$ cat config.mk
export PLATFORM = asap7
export DESIGN_NAME = tlp_completion_builder
export DESIGN_NICKNAME = d
export VERILOG_FILES = /design/src/rtl/tlp_completion_builder.sv
export SDC_FILE = /design/constraint.sdc
export NUM_CORES = 1
export LEC_CHECK = 0
export BUFFER_PORTS_ARGS = -buffer_cell BUFx2_ASAP7_75t_R
export CORE_ASPECT_RATIO = 0.75
export CORE_MARGIN = 1
export CORE_UTILIZATION = 65
export CORNER = TC
export CTS_BUF_LIST = BUFx8_ASAP7_75t_R
export DETAILED_ROUTE_END_ITERATION = 6
export GPL_ROUTABILITY_DRIVEN = 0
export PLACE_DENSITY = 0.83
export REMOVE_ABC_BUFFERS = 1
export SYNTH_ARGS = -nofsm -noshare
export SYNTH_HDL_FRONTEND = slang
export SYNTH_SLANG_ARGS = --single-unit
$ cat constraint.sdc
# times in ps, capacitances in fF
create_clock -name clk -period 860 [get_ports clk]
set_input_delay 172 -clock clk [delete_from_list [all_inputs] [get_ports clk]]
set_output_delay 172 -clock clk [all_outputs]
set_load 5 [all_outputs]
$ cat src/rtl/tlp_completion_builder.sv
// Completion TLP builder: collects subunit words, emits Cpl/CplD beats.
// Define CPL_PARITY_EN to drive even parity of the DW on out_tlp[34].
module tlp_completion_builder #(
  parameter int          MAX_LEN      = 16,
  parameter int          TIMEOUT      = 255,
  parameter logic [15:0] COMPLETER_ID = 16'h0100
) (
  input  logic        clk,
  input  logic        reset,
  input  logic        req_valid,
  output logic        req_ready,
  input  logic [9:0]  req_len,
  input  logic        req_is_read,
  input  logic [15:0] req_id,
  input  logic [7:0]  req_tag,
  input  logic [31:0] sub_data,
  input  logic [3:0]  sub_status,
  output logic        sub_ready,
  output logic [34:0] out_tlp,
  output logic        out_valid,
  input  logic        out_ready,
  output logic        busy
);
  localparam int AW = (MAX_LEN > 1) ? $clog2(MAX_LEN) : 1;
  localparam int CW = $clog2(MAX_LEN + 1);
  localparam int TW = $clog2(TIMEOUT + 1);
  localparam logic [9:0]    LMAX  = 10'(MAX_LEN);
  localparam logic [TW-1:0] TLAST = TW'(TIMEOUT - 1);
  localparam logic [2:0] ST_SC = 3'b000;
  localparam logic [2:0] ST_UR = 3'b001;
  localparam logic [2:0] ST_CA = 3'b100;

  typedef enum logic [2:0] {
    S_IDLE, S_COLLECT, S_HDR0, S_HDR1, S_HDR2, S_DATA
  } state_t;

  state_t r_state, w_nstate;

  logic [9:0]    r_len;
  logic          r_is_read;
  logic [15:0]   r_id;
  logic [7:0]    r_tag;
  logic [2:0]    r_status;
  logic [CW-1:0] r_cnt;
  logic [TW-1:0] r_tmo;
  logic          r_ack;
  logic [AW-1:0] r_rd_idx;
  logic [31:0]   r_buf [MAX_LEN];

  logic        w_rej;
  logic        w_cap;
  logic        w_done_cap;
  logic        w_abort;
  logic        w_fire;
  logic        w_cpld;
  logic        w_data_last;
  logic [31:0] w_dw;
  logic        w_sop;
  logic        w_eop;
  logic        w_par;

  assign w_rej = req_is_read &&
                 (req_len == 10'd0 || req_len > LMAX);
  // sub_ready is low in the ack cycle, so a capture needs !r_ack
  assign w_cap = (r_state == S_COLLECT) && !r_ack &&
                 (sub_status == 4'b1000);
  assign w_done_cap = w_cap &&
    (!r_is_read || (10'(r_cnt) + 10'd1 == r_len));
  assign w_abort = (r_state == S_COLLECT) && !w_cap &&
                   (r_tmo == TLAST);
  assign w_fire = out_valid && out_ready;
  assign w_cpld = r_is_read && (r_status == ST_SC);
  assign w_data_last = (10'(r_rd_idx) == r_len - 10'd1);

  always_ff @(posedge clk) begin
    if (reset) r_state <= S_IDLE;
    else       r_state <= w_nstate;
  end

  always_comb begin
    w_nstate = r_state;
    unique case (r_state)
      S_IDLE:
        if (req_valid) w_nstate = w_rej ? S_HDR0 : S_COLLECT;
      S_COLLECT:
        if (w_done_cap || w_abort) w_nstate = S_HDR0;
      S_HDR0:
        if (w_fire) w_nstate = S_HDR1;
      S_HDR1:
        if (w_fire) w_nstate = S_HDR2;
      S_HDR2:
        if (w_fire) w_nstate = w_cpld ? S_DATA : S_IDLE;
      S_DATA:
        if (w_fire && w_data_last) w_nstate = S_IDLE;
      default:
        w_nstate = S_IDLE;
    endcase
  end

  always_ff @(posedge clk) begin
    if (reset) begin
      r_len     <= '0;
      r_is_read <= 1'b0;
      r_id      <= '0;
      r_tag     <= '0;
      r_status  <= ST_SC;
      r_cnt     <= '0;
      r_tmo     <= '0;
      r_ack     <= 1'b0;
      r_rd_idx  <= '0;
    end else begin
      r_ack <= w_cap;
      if (r_state == S_IDLE && req_valid) begin
        r_len     <= req_len;
        r_is_read <= req_is_read;
        r_id      <= req_id;
        r_tag     <= req_tag;
        r_status  <= w_rej ? ST_UR : ST_SC;
        r_cnt     <= '0;
        r_tmo     <= '0;
        r_rd_idx  <= '0;
      end
      if (r_state == S_COLLECT) begin
        if (w_cap) begin
          r_tmo <= '0;
          if (r_is_read) r_cnt <= r_cnt + CW'(1);
        end else begin
          r_tmo <= r_tmo + TW'(1);
        end
        if (w_abort) begin
          r_status <= ST_CA;
          r_cnt    <= '0;
        end
      end
      if (r_state == S_DATA && w_fire)
        r_rd_idx <= r_rd_idx + AW'(1);
    end
  end

  always_ff @(posedge clk) begin
    if (w_cap && r_is_read)
      r_buf[r_cnt[AW-1:0]] <= sub_data;
  end

  always_comb begin
    w_dw  = '0;
    w_sop = 1'b0;
    w_eop = 1'b0;
    unique case (r_state)
      S_HDR0: begin
        w_dw  = {w_cpld ? 8'h4A : 8'h0A, 14'd0,
                 w_cpld ? r_len : 10'd0};
        w_sop = 1'b1;
      end
      S_HDR1:
        w_dw = {COMPLETER_ID, r_status, 1'b0,
                w_cpld ? {r_len, 2'b00} : 12'd0};
      S_HDR2: begin
        w_dw  = {r_id, r_tag, 8'h00};
        w_eop = !w_cpld;
      end
      S_DATA: begin
        w_dw  = r_buf[r_rd_idx];
        w_eop = w_data_last;
      end
      default: begin
        w_dw  = '0;
        w_sop = 1'b0;
        w_eop = 1'b0;
      end
    endcase
  end

`ifdef CPL_PARITY_EN
  assign w_par = ^w_dw;
`else
  assign w_par = 1'b0;
`endif

  assign out_tlp   = {w_par, w_eop, w_sop, w_dw};
  assign out_valid = (r_state != S_IDLE) &&
                     (r_state != S_COLLECT);
  assign req_ready = (r_state == S_IDLE);
  assign busy      = (r_state != S_IDLE);
  assign sub_ready = (r_state == S_COLLECT) && !r_ack;
endmodule

After elaboration in Yosys (flattened, before gate mapping)
Memory sizes are Yosys's and may differ from the RTL's. A register that Yosys moved wholly into a read port is not among the register bits. Index checks and enable logic that the tools add are counted.

Bits in registers: 59. RAM bits: 512. Input port bits: 75. Output and inout bits: 39. Word-level logic and storage cells: 93. Memories: 1.

Add/subtract/negate cells: 5. $lt $le $gt $ge: 1. Equality and inequality tests: 16. Multiplexer cells: 33. Reduce and logical (&&, ||, !) cells: 27.

Memories: r_buf (depth 16, bits a word 32, read ports 1, clocked after Yosys merged registers in 1, write ports 1, RTL line 48) `logic [31:0] r_buf [MAX_LEN];`.

Operator list (number): $pmux W32 S4 (1); $mux W3 (10); $mux W5 (5); $mux W8 (3); $pmux W3 S6 (1); $mux W4 (4); $logic_and A1 B1 Y1 (13); $mux W12 (1); $ne A2 B2 Y1 const B (6); $eq A4 B10 Y1 (1); $eq A6 B10 Y1 (1); $gt A10 B5 Y1 const B (1); $logic_not A10 Y1 (1); $mux W10 (1); $sub A10 B1 Y10 const B (1); $add A8 B1 Y8 const B (1); $eq A8 B8 Y1 const B (1); $mux W7 (1); $add A5 B1 Y6 const B (1); $eq A3 B2 Y1 const B (2); $eq A3 B3 Y1 const B (2); $logic_not A3 Y1 (2); $reduce_and A6 Y1 (1); $add A5 B1 Y5 const B (1); other kinds (11) (20).

Depth between registers and ports, before layout
Gate-level depths: netlist (run 1).

Depth after elaboration: 9. Mapped depth: 10. Depth with buffers taken out: 8.

Least setup slack after synthesis (run 1)
Ideal clock, no wire load.

Path kind: flip-flop to output port. Start point: register (tool-made name). End point: output port out_tlp[18]. Arrival: 316.4 ps. Required time: 688.0 ps. Path slack: 371.6 ps. Stages on the path, launching flop included: 10. Buffers on the path: 3. Cell sequence: DFFHQNx1 -> BUFx2 -> BUFx2 -> BUFx2 -> NAND2x1 -> OA211x2 -> OR3x1 -> OA211x2 -> OA21x2 -> AO21x1.

RTL lines: end, declared (RTL line 19) `output logic [34:0] out_tlp,`.

==> summary.md, run 1 <==
| Metric | Value |
|---|---|
| Worst Slack Setup Final | 17.02 ps |
| CTS Root Cell | BUFx8 |
| Fraction of registers with async set/reset | 0 |
| Die height | approximately 24 um |
| Failing checks | slew limit |
| Post-synthesis cell area | around 400 um^2 |
| First-pass GRT wire length | around 13,000 um |
| M3 wire length | 3986 um |
| DR top layer | M5 |
| Startpoint Class | flop |
| Overall routing resource usage | 0.1415 |
| Clk sinks | ~580 |
| Antenna Violating Nets Remaining | 0 |
| Filler cells | 3,082 |
| TritonCTS buffer count | 67 |
| Status | finished with violations |
| Final nets | approximately 3,200 |
| Num rows | 79 |
| Pint | around 0.0014 W |
| DRC | 0 |
| Commonest non-fill, non-tap cells in the layout | NAND2x1, DFFHQNx1, OA21x2 |
| Initial core utilization | 0.6580 |
| CTS tree | done |
| Worst-path maximum fanout | roughly 220 |
| Share of cells above drive strength 1 | 0.3785 |
| Vias per Instance | 8.318 |
| Number of iterations in the first detailed-routing pass | 4 |
| Setup slack, reg-to-reg | about 320 ps |
| Setup crit end kind | output pin |
| Total Die Area | 723.7 um^2 |
| Hold buffers post-CTS | 0 |
| I/O pins | 114 |
| Routed len/inst | 2.568 um |
| Worst VDD drop | roughly 0.0014 V |
| Ant. Diodes | 0 |
| Pre-CTS setup slack | 194.6 ps |
| Combinational cell fraction of total power | 0.173 |
| Vias in the first global route | between 20,000 and 25,000 |
| Largest net degree at the start of global routing | 216 |
| Clock power share | 0.339 |
| Sw Pwr | roughly 0.00047 W |
| Clock Pin Slew Worst Setup and Hold Paths | 16 ps |
| Final Max Tran Viols | 146 |
| Synth unique cells | 41 |
| Total wire length | 8658 um |
| Setup Fix Bufs, Post-CTS | 0 |
| Worst-Skew Late Latency | slightly below 90 ps |
| Yosys reg bits | 575 |
| Final core utilization | 0.6798 |
| Critical path data arrival time | 671 ps |
| Post-CTS sizing | 0 |
| Final worst-path cycle share | 0.9802 |
| Pleak | approximately 450 nW |
| Least-Margin Pin Slew | a little over 500 ps |
| WL M2 | 3190 um |
| Max frequency | 1186 MHz |
| Horiz. Die Dim | 30.73 um |
| Min-Delay Path Class | reg2reg |
| Sw Share | 0.2562 |
| Commonest non-fill, non-tap cell in the layout | NAND2x1 |
| # port buffers | 112 |
| P&R area growth vs syn | 3.311% |
| Type of the worst setup path | reg2out |
| Htree depth | 3 |
| Syn Area/Cell | 0.1261 um^2 |
| PD cells | 4368 mW/mm^2 |
| Grt ovf | 0 |
| M4 wire len | 1238 um |
| Final setup fails | 0 |
| Ys flop type | DFFHQNx1 |
| Max-cap violations | 0 |
| Sequential area share after synthesis | 0.4167 |
| Initial drt markers | 666 |
| Worst relative slew slack | -0.5810 |
| Cells after Synth | 3,192 |
| Clk buf depth | 3 |
| Dpl cell area | approximately 400 um^2 |
| Core area | roughly 610 um^2 |
| Clock Skew | 5.148 ps |
| Syn. warnings | 1 |
| Fin Hold WS | 60.29 ps |
| Design Area, Final | 415.7 um^2 |
| RSZ-0062 raised after global routing | false |
| Hold Fails Final Rpt | 0 |
| Routed via count | 28,041 |
| Sequential share of power | 0.489 |
| Final min period | around 840 ps |
| WP data required | 688 ps |
| DP HPWL | around 5000 um |
==> registers in the layout, indices dropped and copies added, names as in the netlist, named ones only <==
signal and flops:
r_buf 512, r_id 16, r_len 10, r_tag 8, r_tmo 8, r_cnt 5, r_rd_idx 4, r_state 3
r_status 3, r_ack 1, r_is_read 1
==> synthesized netlist by cell type, types with 2 or more instances <==
| cell type | count | area share |
|---|---|---|
| XNOR2x2 | 8 | 0.0032 |
| DFFHQNx1 | 575 | 0.42 |
| BUFx4f | 10 | 0.0029 |
| OA211x2 | 257 | 0.074 |
| OA21x2 | 568 | 0.14 |
| OR3x1 | 81 | 0.018 |
| AND2x2 | 53 | 0.012 |
| AO21x1 | 196 | 0.043 |
| MAJx2 | 2 | 0.00065 |
| BUFx2 | 251 | 0.045 |
| OR2x2 | 51 | 0.011 |
| AO222x2 | 8 | 0.0035 |
| NOR2x1 | 37 | 0.0080 |
| AND4x1 | 2 | 0.00051 |
| OR5x1 | 7 | 0.0020 |
| BUFx3 | 12 | 0.0026 |
| NOR3x1 | 2 | 0.00080 |
| OAI21x1 | 41 | 0.012 |
| XOR2x2 | 3 | 0.0012 |
| INVx1 | 271 | 0.029 |
| AO221x1 | 9 | 0.0033 |
| AND3x1 | 36 | 0.0078 |
| AOI21x1 | 9 | 0.0026 |
| OR4x1 | 17 | 0.0043 |
| AO32x1 | 2 | 0.00058 |
| AND5x1 | 2 | 0.00058 |
| NAND2x1 | 663 | 0.14 |
| BUFx6f | 6 | 0.0022 |
==> area by class of cell <==
type | count | area (um^2) | area share
flip-flops and latches | 575 | 167.8 | 0.4035
well taps | 198 | 5.774 | 0.01389
clock buffers | 85 | 14.87 | 0.03577
repair buffers | 149 | 12.74 | 0.03065
clock inverters | 27 | 1.298 | 0.003121
multi-input cells | 2064 | 201.3 | 0.4842
inverters | 272 | 11.97 | 0.02879
tie cells | 1 | 0.04374 | 0.0001052
==> final timing paths <==
path	end	from	cells after the start
setup / recovery	out_tlp[19]	flop	7
hold / removal	r_tmo[6]$_SDFFE_PP0P_	r_tmo[6]$_SDFFE_PP0P_	1
setup reg to reg	r_buf[1][17]$_DFFE_PP_	r_state[2]$_SDFFE_PP0P_	7
hold reg to reg	r_tmo[6]$_SDFFE_PP0P_	r_tmo[6]$_SDFFE_PP0P_	1
==> cells by family after synthesis <==
family | synth area share
and+or+nand+nor | 0.2101
buffers and inverters | 0.08304
other | 0.0001087
DFF | 0.4167
AOI/OAI and AO/OA | 0.2850
adders and majority gates | 0.0006522
xor gates and xnor gates | 0.004384
==> power groups by stage <==
| stage | Combinational, W | Sequential, W | Clock [W] |
|---|---|---|---|
| final | 0.000313 | 0.000887 | 0.000615 |
| after global routing | 0.000325 | 0.000888 | 0.000644 |
| after CTS | 0.000309 | 0.000888 | 0.000617 |
| after detailed placement | 0.000308 | 0.000912 | 0 |
| after global placement | 0.000303 | 0.000911 | 0 |
| after floorplan | 0.000239 | 0.000914 | 0 |
==> routing by layer <==
metal	vias to the layer above	global-route usage
M1	10533	-
M2	15235	0.3531
M3	2038	0.2722
M4	235	0.04158
M5	0	0.02798
M6	0	0
M7	-	0
==> through the flow <==
step	std cells	power [W]	setup TNS, ps
floorplan	2912	0.001153	-53924
CTS	3369	0.001814	0
global placement	3257	0.001214	0
finish	3371	0.001816	0
global route	3371	0.001857	0
detailed placement	3257	0.001220	0
==> critical path, cell delays in order, from the launching register on <==
cell and delay (ps):
DFFHQNx3 87, BUFx10 50, OA211x2 142, OR3x1 32
OA211x2 36, OA21x2 27, AO21x1 23, BUFx2 28
Note: power is estimated with default switching activity, not from simulation.
==> run 2, diff against run 1 <==
ABC_AREA = 1   (was unset)
==> summary.md, run 2 <==
| Metric | Value |
|---|---|
| Pint | 0.001339 W (-0.83%) |
| Dpl cell area | 389.4 um^2 (-2.3%) |
| Setup slack, reg-to-reg | 342 ps (+24 ps) |
| Leading area contributor after synthesis | DFFHQNx1 |
| Worst Slack Setup Final | 167.3 ps (+150.3 ps) |
| Total Die Area | 718.2 um^2 (-0.76%) |
| Worst-path maximum fanout | 136 (-37%) |
| Setup crit end kind | output pin |
| Setup TNS | 0 ps (unchanged) |
| Worst-Skew Late Latency | 91 ps (+2 ps) |
| R2R depth | 6 (-1) |
| Worst VDD drop | 0.002121 V (+53%) |
| Commonest non-fill, non-tap cell in the layout | AO21x1 |
| Max frequency | 1444 MHz (+22%) |
| Share of cells above drive strength 1 | 0.1381 (-0.2404) |
| Routed via count | 28,500 (+1.6%) |
| Max-cap violations | 0 (unchanged) |
| Fraction of registers with async set/reset | 0 (unchanged) |
| Final worst-path cycle share | 0.8054 (-0.1748) |
| Commonest cells in the netlist | AO21x1, DFFHQNx1, NOR2x1 |
| DP HPWL | 5131 um (+2.7%) |
| Clock Skew | 5.475 ps (+0.3266 ps) |
| Ys flop type | DFFHQNx1 |
| Final total power | 0.001827 W (+0.61%) |
| FF-to-FF End | r_buf[4][22]$_DFFE_PP_ |
| Clk buf depth | 3 (unchanged) |
| # port buffers | 112 (unchanged) |
| Min-delay src | r_id[10]$_SDFFE_PP0P_ |
| Worst relative slew slack | -0.1639 (+0.4171) |
| Cells on Worst Hold Path | 1 (unchanged) |
| Hold EP | r_id[10]$_SDFFE_PP0P_ |
| Horiz. Die Dim | 30.61 um (-0.38%) |
| Design Area, Final | 405.8 um^2 (-2.4%) |
| CTS Root Cell | BUFx8 |
| Sequential area share after synthesis | 0.4201 (+0.003440) |
| Post-CTS sizing | 0 (unchanged) |
| Num rows | 79 (unchanged) |
| Antenna Violating Nets Remaining | 0 (unchanged) |
| Clock power share | 0.341 (+0.002) |
| Sw Share | 0.2669 (+0.01064) |
| P&R area growth vs syn | 1.677% |
| DRC | 0 (unchanged) |
| Routed len/inst | 2.827 um (+10%) |
| Htree depth | 3 (unchanged) |
| Sequential Area | 167.7 um^2 (about the same) |
| Hold buffers post-CTS | 0 (unchanged) |
| Yosys reg bits | 575 (unchanged) |
| Failing checks | slew limit |
| PD cells | 4502 mW/mm^2 (+3.1%) |
| Max reg flops | 512 (unchanged) |
| Combinational cell fraction of total power | 0.174 (about the same) |
| Clk sinks | 575 (unchanged) |
| Final nets | 3,062 (-4.5%) |
| Min-Delay Path Class | reg2reg |
| Initial core utilization | 0.6550 (-0.002922) |
| Number of iterations in the first detailed-routing pass | 4 (unchanged) |
| Vias in the first global route | 25,547 (+2.6%) |
| Sequential share of power | 0.485 (-0.004) |
| Critical path data arrival time | 521 ps (-150 ps) |
| Final Max Tran Viols | 158 (+8.2%) |
| WP data required | 688 ps (about the same) |
| Status | finished with violations |
| Footprint of the multi-input gates | 199.2 um^2 (-1.0%) |
| CTS tree | done |
| Synth unique cells | 32 (-22%) |
| First-pass GRT wire length | 13,900 um (+4.8%) |
| Setup Fix Bufs, Post-CTS | 0 (unchanged) |
| TritonCTS buffer count | 67 (unchanged) |
| Ant. Diodes | 0 (unchanged) |
| Cells after Synth | 3,077 (-3.6%) |
| Hold Fails Final Rpt | 0 (unchanged) |
| Startpoint Class | flop |
| Core area | 609.3 um^2 (-0.38%) |
| Type of the worst setup path | reg2out |
| Final setup fails | 0 (unchanged) |
| Syn Area/Cell | 0.1297 um^2 (+2.9%) |
| Total wire length | 9136 um (+5.5%) |
| Post-synthesis cell area | 399.1 um^2 (-0.82%) |
| Pleak | 407.5 nW (-8.6%) |
| Synth area leaders | DFFHQNx1, AO21x1, OAI21x1, NOR2x1, BUFx2 |
| Overall routing resource usage | 0.1501 (+0.008586) |
| Die height | 23.46 um (-0.37%) |
| Vias per Instance | 8.818 (+6.0%) |
| Pre-CTS setup slack | 285.6 ps (+91.01 ps) |
| I/O pins | 114 (unchanged) |
| Commonest non-fill, non-tap cells in the layout | AO21x1, DFFHQNx1, NOR2x1 |
| Largest net degree at the start of global routing | 155 (-28%) |
| Filler cells | 3,053 (-0.94%) |
| Sw Pwr | 0.0004876 W (+4.8%) |
| RSZ-0062 raised after global routing | false |
| Clock Pin Slew Worst Setup and Hold Paths | 16 ps (about the same) |
| Initial drt markers | 593 (-11%) |
| Yosys top cell area share | 0.4201 (+0.003440) |
| Final min period | 692.7 ps (-150.3 ps) |
| Most common cell in the netlist | AO21x1 |
| Syn. warnings | 1 (unchanged) |
| Launch point of the worst reg-to-reg path | r_cnt[0]$_SDFF_PP0_ |
| Grt ovf | 0 (unchanged) |
| Least-Margin Pin Slew | 372.4 ps (-133.5 ps) |
==> run 2: worst max-delay path by stage <==
stage                             end  slack, ps  cells after the start
after global routing       out_tlp[5]        163                      8
after floorplan           out_tlp[14]      -1457                      7
after global placement     out_tlp[9]        286                      9
after detailed placement   out_tlp[9]        286                      9
after CTS                  out_tlp[9]        188                      9
final                      out_tlp[5]        167                      8
==> run 2: critical path, cell delays in order (launching register included) <==
cell,delay (ps)
DFFHQNx3,85
BUFx6f,41
AO21x1,57
AO21x1,29
AO21x1,23
AO21x1,24
NAND2x1,20
AO21x1,22
BUFx2,29
==> run 2: metrics by stage <==
stage	hold slack, ps	utilization	std cells
finish	57.26	0.6660	3232
global route	59.41	0.6660	3232
CTS	57.59	0.6660	3232
detailed placement	57.24	0.6391	3116
global placement	56.02	0.6391	3116
floorplan	54.61	-	2768
==> run 2: cells by family (layout without fill, tap and decap cells) <==
kind of cell    after synthesis  count (layout)  share of synthesized area
simple gates                478             478                     0.1088
other cells                   1               1                  0.0001096
compound gates             1602            1602                     0.3839
flops                       575             575                     0.4201
buf+inv                     405             362                    0.08069
xor+xnor                     16              16                   0.006429
==> run 2: power groups by stage <==
| stage | combinational [W] | sequential, W | clock, W |
|---|---|---|---|
| 5_1_grt | 0.000331 | 0.000887 | 0.000649 |
| 4_1_cts | 0.000316 | 0.000887 | 0.000621 |
| 3_3_place_gp | 0.000311 | 0.000910 | 0 |
| 3_5_place_dp | 0.000315 | 0.000911 | 0 |
| 6_report | 0.000318 | 0.000886 | 0.000623 |
| 2_1_floorplan | 0.000265 | 0.000907 | 0 |
==> run 2: per-layer routing <==
metal	GRT usage	part of all wire	vias up	wire length (um)
M5	0.02871	0.029	0	266
M2	0.3687	0.35	15448	3155
M3	0.2944	0.47	2325	4261
M7	0	0	-	0
M1	-	-	10458	-
M6	0	0	0	0
M4	0.04428	0.16	269	1452
==> run 2: layout make-up <==
type,instances,share of cell area
clock buffer,86,0.03708
clock inverter,30,0.003413
inverter,96,0.01063
multi-input combinational,2096,0.4909
sequential,575,0.4133
tap,198,0.01423
tie,1,0.0001078
timing repair buffer,150,0.03032
